[src/rtl/sync_pkg.sv]
// ============================================================================
// Package : sync_pkg
// Shared widths, FIFO word field map, FSM encoding and helpers for the DVI
// pixel FIFO producer.
// Rev     : 1.0  initial release
// ============================================================================
`default_nettype none

package sync_pkg;

  localparam int FIFO_W  = 44;
  localparam int COORD_W = 10;
  localparam int CNT_W   = 11;

  localparam int X_MSB = 43;
  localparam int X_LSB = 34;
  localparam int Y_MSB = 33;
  localparam int Y_LSB = 24;
  localparam int R_MSB = 23;
  localparam int R_LSB = 16;
  localparam int G_MSB = 15;
  localparam int G_LSB = 8;
  localparam int B_MSB = 7;
  localparam int B_LSB = 0;

  localparam int DEF_H_ACTIVE = 640;
  localparam int DEF_V_ACTIVE = 480;

  localparam logic [CNT_W-1:0] CNT_MAX = '1;

  localparam logic [1:0] S_SYNC   = 2'd0;
  localparam logic [1:0] S_ACTIVE = 2'd1;
  localparam logic [1:0] S_DROP   = 2'd2;

  typedef struct packed {
    logic [7:0] r;
    logic [7:0] g;
    logic [7:0] b;
  } rgb_t;

  // Counters stop at all-ones so an overrun line/column can never alias to 0.
  function automatic logic [CNT_W-1:0] sat_inc(input logic [CNT_W-1:0] v);
    return (v == CNT_MAX) ? v : v + 1'b1;
  endfunction

  function automatic logic [FIFO_W-1:0] pack_word(input logic [COORD_W-1:0] x,
                                                  input logic [COORD_W-1:0] y,
                                                  input rgb_t              rgb);
    return {x, y, rgb.r, rgb.g, rgb.b};
  endfunction

endpackage

`default_nettype wire

[src/rtl/dvi_pixel_counter.sv]
// ============================================================================
// Module : dvi_pixel_counter
// Registers the DVI inputs, detects de/vs edges and tracks x/y coordinates.
// Rev    : 1.0  initial release
// ============================================================================
`default_nettype none

module dvi_pixel_counter
  import sync_pkg::*;
#(
  parameter int VS_ACTIVE_LOW = 1
) (
  input  logic             clk,
  input  logic             rst_n,
  input  logic             in_de,
  input  logic             in_vs,
  input  logic [23:0]      in_rgb,
  output logic [CNT_W-1:0] x,
  output logic [CNT_W-1:0] y,
  output logic             de_q,
  output logic             vs_q,
  output logic [23:0]      rgb_q,
  output logic             frame_start,
  output logic             line_end
);

  logic             vs_norm;
  logic             de_d;
  logic             vs_d;
  logic [23:0]      rgb_d;
  logic             de_dly_d;
  logic             de_dly_q;
  logic             vs_dly_d;
  logic             vs_dly_q;
  logic [CNT_W-1:0] x_d;
  logic [CNT_W-1:0] x_q;
  logic [CNT_W-1:0] y_d;
  logic [CNT_W-1:0] y_q;

  generate
    if (VS_ACTIVE_LOW != 0) begin : g_vs_inv
      assign vs_norm = ~in_vs;
    end else begin : g_vs_pass
      assign vs_norm = in_vs;
    end
  endgenerate

  assign frame_start = vs_dly_q & ~vs_q;
  assign line_end    = de_dly_q & ~de_q;
  assign x           = x_q;
  assign y           = y_q;

  always_comb begin
    de_d     = in_de;
    vs_d     = vs_norm;
    rgb_d    = in_rgb;
    de_dly_d = de_q;
    vs_dly_d = vs_q;
    x_d      = x_q;
    y_d      = y_q;
    // Active vsync dominates: a pixel coinciding with vs never advances x.
    if (vs_q) begin
      x_d = '0;
      y_d = '0;
    end else if (line_end) begin
      x_d = '0;
      y_d = sat_inc(y_q);
    end else if (de_q) begin
      x_d = sat_inc(x_q);
    end
  end

  always_ff @(posedge clk or negedge rst_n) begin
    if (!rst_n) begin
      de_q     <= 1'b0;
      vs_q     <= 1'b0;
      rgb_q    <= '0;
      de_dly_q <= 1'b0;
      vs_dly_q <= 1'b0;
      x_q      <= '0;
      y_q      <= '0;
    end else begin
      de_q     <= de_d;
      vs_q     <= vs_d;
      rgb_q    <= rgb_d;
      de_dly_q <= de_dly_d;
      vs_dly_q <= vs_dly_d;
      x_q      <= x_d;
      y_q      <= y_d;
    end
  end

endmodule

`default_nettype wire

[src/rtl/dvi_fifo_writer.sv]
// ============================================================================
// Module : dvi_fifo_writer
// Writes kept DVI pixels as {x,y,r,g,b} FIFO words; drops the rest of a frame
// on overflow. Define DVI_FIFO_WRITER_TESTPAT_EN for a coordinate test pattern.
// Rev    : 1.0  initial release
// ============================================================================
`default_nettype none

module dvi_fifo_writer
  import sync_pkg::*;
#(
  parameter int H_ACTIVE      = DEF_H_ACTIVE,
  parameter int V_ACTIVE      = DEF_V_ACTIVE,
  parameter int VS_ACTIVE_LOW = 1,
  parameter int SUB_SHIFT     = 0
) (
  input  logic        clk_25,
  input  logic        rst_n,
  input  logic        in_de,
  input  logic        in_hs,
  input  logic        in_vs,
  input  logic [7:0]  in_r,
  input  logic [7:0]  in_g,
  input  logic [7:0]  in_b,
  input  logic        wrfull,
  output logic        wrclk,
  output logic        wrreq,
  output logic [43:0] data,
  output logic        overflow,
  output logic        frame_done
);

  localparam logic [CNT_W-1:0] H_LIM  = CNT_W'(H_ACTIVE);
  localparam logic [CNT_W-1:0] V_LIM  = CNT_W'(V_ACTIVE);
  localparam logic [CNT_W-1:0] V_LAST = CNT_W'(V_ACTIVE - 1);

  logic [CNT_W-1:0]  x;
  logic [CNT_W-1:0]  y;
  logic              de_q;
  logic              vs_q;
  logic [23:0]       rgb_q;
  logic              frame_start;
  logic              line_end;
  logic              sub_ok;
  logic              keep;
  rgb_t              pix_rgb;

  logic [1:0]        state_d;
  logic [1:0]        state_q;
  logic              wrreq_d;
  logic              wrreq_q;
  logic [FIFO_W-1:0] data_d;
  logic [FIFO_W-1:0] data_q;
  logic              overflow_d;
  logic              overflow_q;
  logic              frame_done_d;
  logic              frame_done_q;

  logic              unused_hs;
  assign unused_hs = in_hs;

  dvi_pixel_counter #(
    .VS_ACTIVE_LOW(VS_ACTIVE_LOW)
  ) u_counter (
    .clk        (clk_25),
    .rst_n      (rst_n),
    .in_de      (in_de),
    .in_vs      (in_vs),
    .in_rgb     ({in_r, in_g, in_b}),
    .x          (x),
    .y          (y),
    .de_q       (de_q),
    .vs_q       (vs_q),
    .rgb_q      (rgb_q),
    .frame_start(frame_start),
    .line_end   (line_end)
  );

  generate
    if (SUB_SHIFT == 0) begin : g_sub_all
      assign sub_ok = 1'b1;
    end else begin : g_sub_mask
      localparam logic [CNT_W-1:0] SUB_MASK = CNT_W'((1 << SUB_SHIFT) - 1);
      assign sub_ok = ((x & SUB_MASK) == '0) && ((y & SUB_MASK) == '0);
    end
  endgenerate

`ifdef DVI_FIFO_WRITER_TESTPAT_EN
  logic unused_rgb;
  assign unused_rgb = ^rgb_q;
  assign pix_rgb    = {x[7:0], y[7:0], x[7:0] ^ y[7:0]};
`else
  assign pix_rgb    = rgb_q;
`endif

  assign keep = de_q && !vs_q && (state_q == S_ACTIVE) &&
                (x < H_LIM) && (y < V_LIM) && sub_ok;

  always_comb begin
    state_d      = state_q;
    overflow_d   = overflow_q;
    frame_done_d = 1'b0;
    wrreq_d      = 1'b0;
    data_d       = data_q;
    case (state_q)
      S_SYNC: begin
        if (frame_start) state_d = S_ACTIVE;
      end
      S_ACTIVE: begin
        // An early vsync aborts the frame silently; the reader never sees a done.
        if (vs_q) begin
          state_d = S_SYNC;
        end else if (keep && wrfull) begin
          overflow_d = 1'b1;
          state_d    = S_DROP;
        end else if (line_end && (y == V_LAST)) begin
          frame_done_d = 1'b1;
          state_d      = S_SYNC;
        end
      end
      S_DROP: begin
        if (frame_start) state_d = S_ACTIVE;
      end
      default: state_d = S_SYNC;
    endcase
    if (keep && !wrfull) begin
      wrreq_d = 1'b1;
      data_d  = pack_word(x[COORD_W-1:0], y[COORD_W-1:0], pix_rgb);
    end
  end

  always_ff @(posedge clk_25 or negedge rst_n) begin
    if (!rst_n) begin
      state_q      <= S_SYNC;
      wrreq_q      <= 1'b0;
      data_q       <= '0;
      overflow_q   <= 1'b0;
      frame_done_q <= 1'b0;
    end else begin
      state_q      <= state_d;
      wrreq_q      <= wrreq_d;
      data_q       <= data_d;
      overflow_q   <= overflow_d;
      frame_done_q <= frame_done_d;
    end
  end

  assign wrclk      = clk_25;
  assign wrreq      = wrreq_q;
  assign data       = data_q;
  assign overflow   = overflow_q;
  assign frame_done = frame_done_q;

endmodule

`default_nettype wire

[config.mk]
export PLATFORM = ihp-sg13g2
export DESIGN_NAME = dvi_fifo_writer
export DESIGN_NICKNAME = d
export VERILOG_FILES = /design/src/rtl/sync_pkg.sv /design/src/rtl/dvi_pixel_counter.sv /design/src/rtl/dvi_fifo_writer.sv
export SDC_FILE = /design/constraint.sdc
export NUM_CORES = 1
export LEC_CHECK = 0
export ABC_AREA = 1
export BUFFER_PORTS_ARGS = -buffer_cell sg13g2_buf_2
export CORE_AREA = 25 25 157 160
export DETAILED_ROUTE_END_ITERATION = 6
export DIE_AREA = 0 0 182 185
export PLACE_DENSITY = 0.64
export SETUP_SLACK_MARGIN = 0.2
export SYNTH_ARGS = -nofsm -noshare
export SYNTH_HDL_FRONTEND = slang
export SYNTH_HIERARCHICAL = 1
export SYNTH_SLANG_ARGS = --single-unit
[constraint.sdc]
create_clock -name clk_25 -period 1.29 [get_ports clk_25]
set_input_delay 0.129 -clock clk_25 [delete_from_list [all_inputs] [get_ports clk_25]]
set_output_delay 0.129 -clock clk_25 [all_outputs]
set_load 0.01 [all_outputs]
# Yosys cells after proc, flatten, opt, wreduce, memory -nomap -nowiden
# Index checks and enable logic that the tools add are counted.
[classes]
add_sub_neg = 2
n_lt_le_gt_ge = 2
eq_ne = 9
muxes = 17
n_bitwise = 5
n_reduce_logical = 17
[op_table]
columns = ["operator", "count"]
rows = [
  ["11-bit 2-to-1 mux", 7],
  ["11-bit by 1-bit adder with 11-bit output (second input constant)", 2],
  ["11-bit == test (second input constant)", 2],
  ["11-bit by 9-bit == test with 1-bit output (second input constant)", 1],
  ["11-bit by 10-bit less-than comparator with 1-bit output (second input constant)", 1],
  ["11-bit by 9-bit less-than comparator with 1-bit output (second input constant)", 1],
  ["2-bit 2-to-1 mux", 4],
  ["1-bit logical AND", 7],
  ["2-bit AND reduction", 3],
  ["1-bit 2-to-1 mux", 5],
  ["2-bit by 1-bit != test with 1-bit output (second input constant)", 2],
  ["4-bit by 1-bit != test with 1-bit output (second input constant)", 1],
  ["2-bit case mux with 2 select lines", 1],
  ["3-bit by 2-bit != test with 1-bit output (second input constant)", 1],
  ["1-bit NOT", 3],
  ["3-bit AND reduction", 1],
  ["3-bit nonzero test", 1],
  ["1-bit bitwise AND", 2],
  ["2-bit by 1-bit == test with 1-bit output (second input constant)", 1],
  ["2-bit == test (second input constant)", 1],
  ["1-bit logical NOT", 2],
  ["2-bit logical NOT", 1],
  ["2-bit nonzero test", 1],
  ["2-bit OR reduction", 1],
]
[word_totals]
register_bits = 99
input_bits = 30
out_inout_bits = 48
elab_cells = 64

# Longest topological paths before layout
# Gate-level depths: netlist (run 1).
[depth]
word_depth = 9
depth_mapped = 12
ltp_nobuf = 12

# By module
# The synthesis (run 1) kept the hierarchy.
[by_module_without_submodules]
columns = ["mod", "instances", "cells_per_inst", "area_per_inst_um2", "seq_area_each_um2"]
rows = [
  ["dvi_pixel_counter", 1, 201, 3706.8, 2449.4],
  ["dvi_fifo_writer", 1, 141, 3630.6, 2400.5],
]

==> results of run 1 <==
-- kinds of logic (layout without fill, tap and decap cells) --
family,Yosys count,after routing,synth area share [%]
AND/OR/NAND/NOR,155,155,18.2
flip-flops,99,99,66.1
multiplexers,38,38,9.40
buffers and inverters,37,238,4.48
AO/OA/AOI/OAI,11,11,1.48
XOR/XNOR,2,2,0.396
-- state kept, by name (all words and copies together) (netlist names) --
register / cells
wrreq: 1
frame_done: 1
u_counter/vs_dly_q: 1
u_counter/rgb_q: 24
u_counter/y: 11
data: 44
u_counter/vs_q: 1
u_counter/x: 11
u_counter/de_q: 1
state_q: 2
overflow: 1
u_counter/de_dly_q: 1
-- synthesized netlist by cell type, types with 4 or more instances --
library cell,number,share of area [%]
mux2_1,38,9.4
nor3_1,14,1.7
nor2b_1,6,0.74
nand2_2,11,1.6
buf_8,5,1.6
nor2_1,29,2.9
nand4_1,6,0.89
inv_1,24,1.8
nand2_1,56,5.5
a21oi_1,7,0.87
dfrbpq_1,99,66
nor2_2,5,0.74
nor2b_2,4,0.69
nand3_1,16,2.0
-- repair_timing --
| action | in CTS | in global routing |
|---|---|---|
| hold endpoints to repair | 0 | 0 |
| setup buffers | 33 | 17 |
| endpoints found under the setup margin | 53 | 65 |
| pin swaps | 11 | 17 |
| gates resized for setup | 29 | 45 |
-- critical path: cells and delay by family, from the launching register on --
| kind | cells | cell delay (ps) |
|---|---|---|
| buf+inv | 1 | 100 |
| flops | 1 | 190 |
| simple gates | 8 | 850 |
-- power breakdown --
group | internal [uW] | switching (uW)
clock network | 1070 | 782
registers | 4670 | 135
logic | 457 | 395
total | 6190 | 1310
-- per-layer routing --
| metal | part of all wire (%) | global-route usage (%) | wire, um |
|---|---|---|---|
| Metal5 | 0 | 0 | 0 |
| Metal4 | 2.9 | 0.135 | 409 |
| Metal3 | 44 | 8.88 | 6120 |
| Metal2 | 53 | 13.6 | 7390 |
-- final timing paths --
kind                                     start                   to  slack, ps  depth (start not counted)
worst min-delay path                   in_r[6]  u_counter/rgb_q[22]         40                          1
worst min register to register        data[33]             data[33]        270                          1
worst max register to register  u_counter/x[1]       u_counter/x[1]         30                          9
min in group asynchronous                rst_n       u_counter/x[4]        220                          2
worst max-delay path            u_counter/x[1]       u_counter/x[1]         30                          9
max in group asynchronous                rst_n       u_counter/y[7]        600                          3
-- per-stage QoR --
stage,total power [uW],hold WS [ps],util (%),instances
after detailed placement,5640,190,48.1,464
after global routing,7760,3.29,55.8,543
after floorplan,5160,161,-,342
final,7500,40.8,55.8,543
after global placement,5610,190,48.1,464
after CTS,7500,23.0,53.0,526
-- cell type report --
type | count | area [um^2]
Fill cell | 915 | 7690
Sequential cell | 99 | 4870
Multi-Input combinational cell | 206 | 2290
Timing Repair Buffer | 181 | 1890
Clock buffer | 18 | 432
Inverter | 27 | 167
Clock inverter | 12 | 65.3
==> impl_results.md, run 1 <==
* First-pass GRT wire length at 20,900 um
* CTS tree: built
* Cells along the critical path: nand2_2, nor3_2, nand4_1, nor3_2, nand3_1, nand2_2, buf_2, nand3_1, nand2_1
* Io pins at 78
* Port Buffers at 76
* #FFs+latches synth at approximately 100
* Initial antenna violation count at 0
* Hold crit path type: in2reg
* Final hold vios at 0
* CP max stage delay at 190 ps
* Synth-to-Final Area Change at 32.4%
* CP required at 1340 ps
* Fin crit share at 98.0%
* Arrival time worst endpoint at ~1300 ps
* Final instance area at just under 0.01 mm^2
* CTS Buf Count at 17
* Drt first pass iters at 4
* Commonest register cell after synthesis: dfrbpq_1
* Wirelength, routed at 13,900 um
* Critical path capture point type: flip-flop
* DP Wirelength at 10,000 um
* Max Fclk at 791 MHz
* Most common cell after layout, fill and taps aside: dfrbpq_1
* Max rail drop VDD at 7.05 mV
* Worst slew pin tran at 260 ps
* Syn avg cell area at between 20 and 25 um^2
* Max clock buf depth at 2
* Final worst-path setup slack at 26.0 ps
* # H-tree levels at 4
* Die area at 0.0337 mm^2
* Syn. warnings at 4
* Vias per inst at 5.49
* Tap cells at 0
* Core Region at around 0.017 mm^2
* Worst Setup Path Type: reg2reg
* Failing checks: max-fanout violations
* Skew-Pair Late Insertion Delay at 170 ps
* Yosys cell types at 29
* Post-Route Skew at between 4 and 5 ps
* Syn_nets at 372
* Startpoint Class: flip-flop
* Post-Place Setup Slack at 16.4 ps
* Leakage power at 0.553 uW
* Max-cap violations at 0
* Syn Inst Count at roughly 340
* Slowest CP cell: dfrbpq_2
* Share of layout cells above drive strength 1 at 35.2%
* Vias in the first global route at between 3,000 and 4,000
* Outcome: complete, but fails checks
* Number of DRC markers in iteration 0 at 135
* Vias at 2,982
* Largest net degree at the start of global routing at 17
* PwrDens at 773 mW/mm^2
* Root Driver: buf_4
* Clock transition at the registers of the reported paths at 30 ps
* Die width at 182 um
* Most frequent cells in the layout: dfrbpq_1, buf_2, buf_1
* Total grt overflow at 0
* Post-route DRC at 0
* # diodes at 0
* Final min period at 1260 ps
* Chip height at 185 um
* Setup TNS at 0 ps
* Layout net count at 563
* Max-fanout violation count at 1
* Mapped Area at between 0.007 and 0.008 mm^2
* Initial Util at 42.2%
* DR WL/cell at about 26 um
* Setup Viol. Count Final at 0
* GRT Overall Usage at 5.51%
* RSZ-0062 raised after global routing: true
* Routed Antenna Nets at 0
* Crit-path max FO at 6
* Hold-fix buffers, CTS at 0
* Final Max Tran Viols at 0
* Placer Congestion at 0.546
* Slew HR at 89.6%
* Row count at 35
* Post-DP Area at roughly 0.0084 mm^2
* Sequential share of the synthesized area at 66.1%
Note: power is estimated with default switching activity, not from simulation.
==> run 2, diff against run 1 <==
- SETUP_SLACK_MARGIN: 0.2 -> 0.3
==> impl_results.md, run 2 (synthesis results as in run 1) <==
* Die area at 0.0337 mm^2
* Slew HR at between 90% and 100%
* RSZ-0062 raised after global routing: true
* WHS at 9.02 ps
* CTS Buf Count at 17
* Worst slew pin tran at 219 ps
* Crit-path max FO at 2
* Wirelength, routed at roughly 15,000 um
* First-pass GRT wire length at 21,100 um
* Post-route DRC at 0
* Post-Route Skew at 337 ps
* # diodes at 0
* Setup Viol. Count Final at 0
* Max-fanout violation count at 0
* Final instance area at 0.0104 mm^2
* Arrival time worst endpoint at roughly 1300 ps
* GRT Overall Usage at under 10%
* Final core occ at roughly three fifths
* Outcome: complete, no violations
* Initial antenna violation count at 0
* Initial Util at approximately 42%
* Io pins at 78
* Max reg flops at 44
* Max rail drop VDD at between 15 and 20 mV
* Max Fclk at 792 MHz
* Final Max Tran Viols at 0
* Port Buffers at 76
* Skew-Pair Late Insertion Delay at around 470 ps
* FILL cells at 857
* Area of the multi-input gates at 0.00231 mm^2
* Synth-to-Final Area Change at 41.4%
* Post-DP Area at 0.00838 mm^2
* Critical path capture point type: flip-flop
* Worst Setup Path Type: reg2reg
* Die width at 182 um
* Most frequent cells in the layout: buf_2, buf_1, dfrbpq_1
* Number of DRC markers in iteration 0 at 131
* Final min period at 1260 ps
* CP required at 1310 ps
* R2R setup slack at around 28 ps
* Row count at 35
* Chip height at roughly 190 um
* Vias in the first global route at 3,121
* DR WL/cell at 24.9 um
* # H-tree levels at 4
* Final Power at about 7800 uW
* Leakage power at ~0.53 uW
* Drt first pass iters at 4
* Fin crit share at 97.9%
* Max-cap violations at 0
* Vias per inst at approximately 5.3
* Max clock buf depth at 2
* Vias at approximately 3,100
* Total grt overflow at 0
* Placer Congestion at 0.544
* Startpoint Class: flip-flop
* Layout net count at 603
* Root Driver: buf_4
* Most common cell after layout, fill and taps aside: buf_2
* Share of layout cells above drive strength 1 at between 30% and 40%
* Routed Antenna Nets at 0
* DP Wirelength at 9980 um
* Tap cells at 0
* Largest net degree at the start of global routing at 17
* Storage cell area at 0.00488 mm^2
* Clock transition at the registers of the reported paths at ~30 ps
* Hold crit path type: in2reg
* Core Region at 0.0174 mm^2
* PwrDens at 747 mW/mm^2
* Final hold vios at 0
* CTS tree: built
-- run 2: metal layers --
metal / routed length (um) / track usage, % / vias up
Metal4: 251 / 0 / 0
Metal1: - / - / 1679
Metal5: 0 / 0 / -
Metal3: 6290 / 8.94 / 51
Metal2: 8010 / 13.9 / 1394
-- run 2: timing repair --
| action | 4_1_cts | 5_1_grt |
|---|---|---|
| setup buffers | 44 | 21 |
| endpoints found under the setup margin | 67 | 72 |
| hold buffers | 0 | 27 |
| cloned | 0 | 0 |
| gates resized for setup | 48 | 37 |
| pin swaps | 13 | 8 |
| endpoints found under the hold margin | 0 | 27 |
-- run 2: power by group --
group | internal [uW] | total (uW) | switching [uW]
clock | 1220 | 2040 | 826
sequential | 4660 | 4800 | 141
combinational | 505 | 902 | 397
-- run 2: final cells by class --
cell class                 instances  share of cell area, %
clock buffer                      26                   5.02
clock inverter                    12                  0.629
inverter                          27                   1.61
multi-input combinational        206                   22.2
sequential                        99                   47.0
timing repair buffer             215                   23.5
-- run 2: path summary, 6_finish.rpt --
| kind | endpoint | startpoint | cells after the start |
|---|---|---|---|
| setup / recovery | u_counter/y[2] | u_counter/y[1] | 15 |
| hold / removal | u_counter/vs_q | in_vs | 2 |
| setup reg to reg | u_counter/y[2] | u_counter/y[1] | 15 |
| hold reg to reg | data[29] | u_counter/y[5] | 2 |
| max in group asynchronous | u_counter/x[9] | rst_n | 3 |
| min in group asynchronous | data[7] | rst_n | 2 |
-- run 2: per-stage QoR --
step / worst slack (ps) / TNS [ps] / cells
5_1_grt: -32.6 / -171 / 585
4_1_cts: 68.4 / 0 / 537
6_report: 27.5 / 0 / 585
3_5_place_dp: 19.2 / 0 / 462
3_3_place_gp: 61.0 / 0 / 462
2_1_floorplan: 120 / 0 / 342
-- run 2: critical path: stages, from the launching register on --
cell      delay, ps
dfrbpq_2        190
nand2_2          60
buf_1            70
buf_1            60
buf_1            60
buf_1            60
buf_1            60
buf_1            70
buf_1            70
buf_1            70
buf_1            70
inv_1            50
nor2_1           40
nor3_1           90
nand2_1          90
nand2_2          40
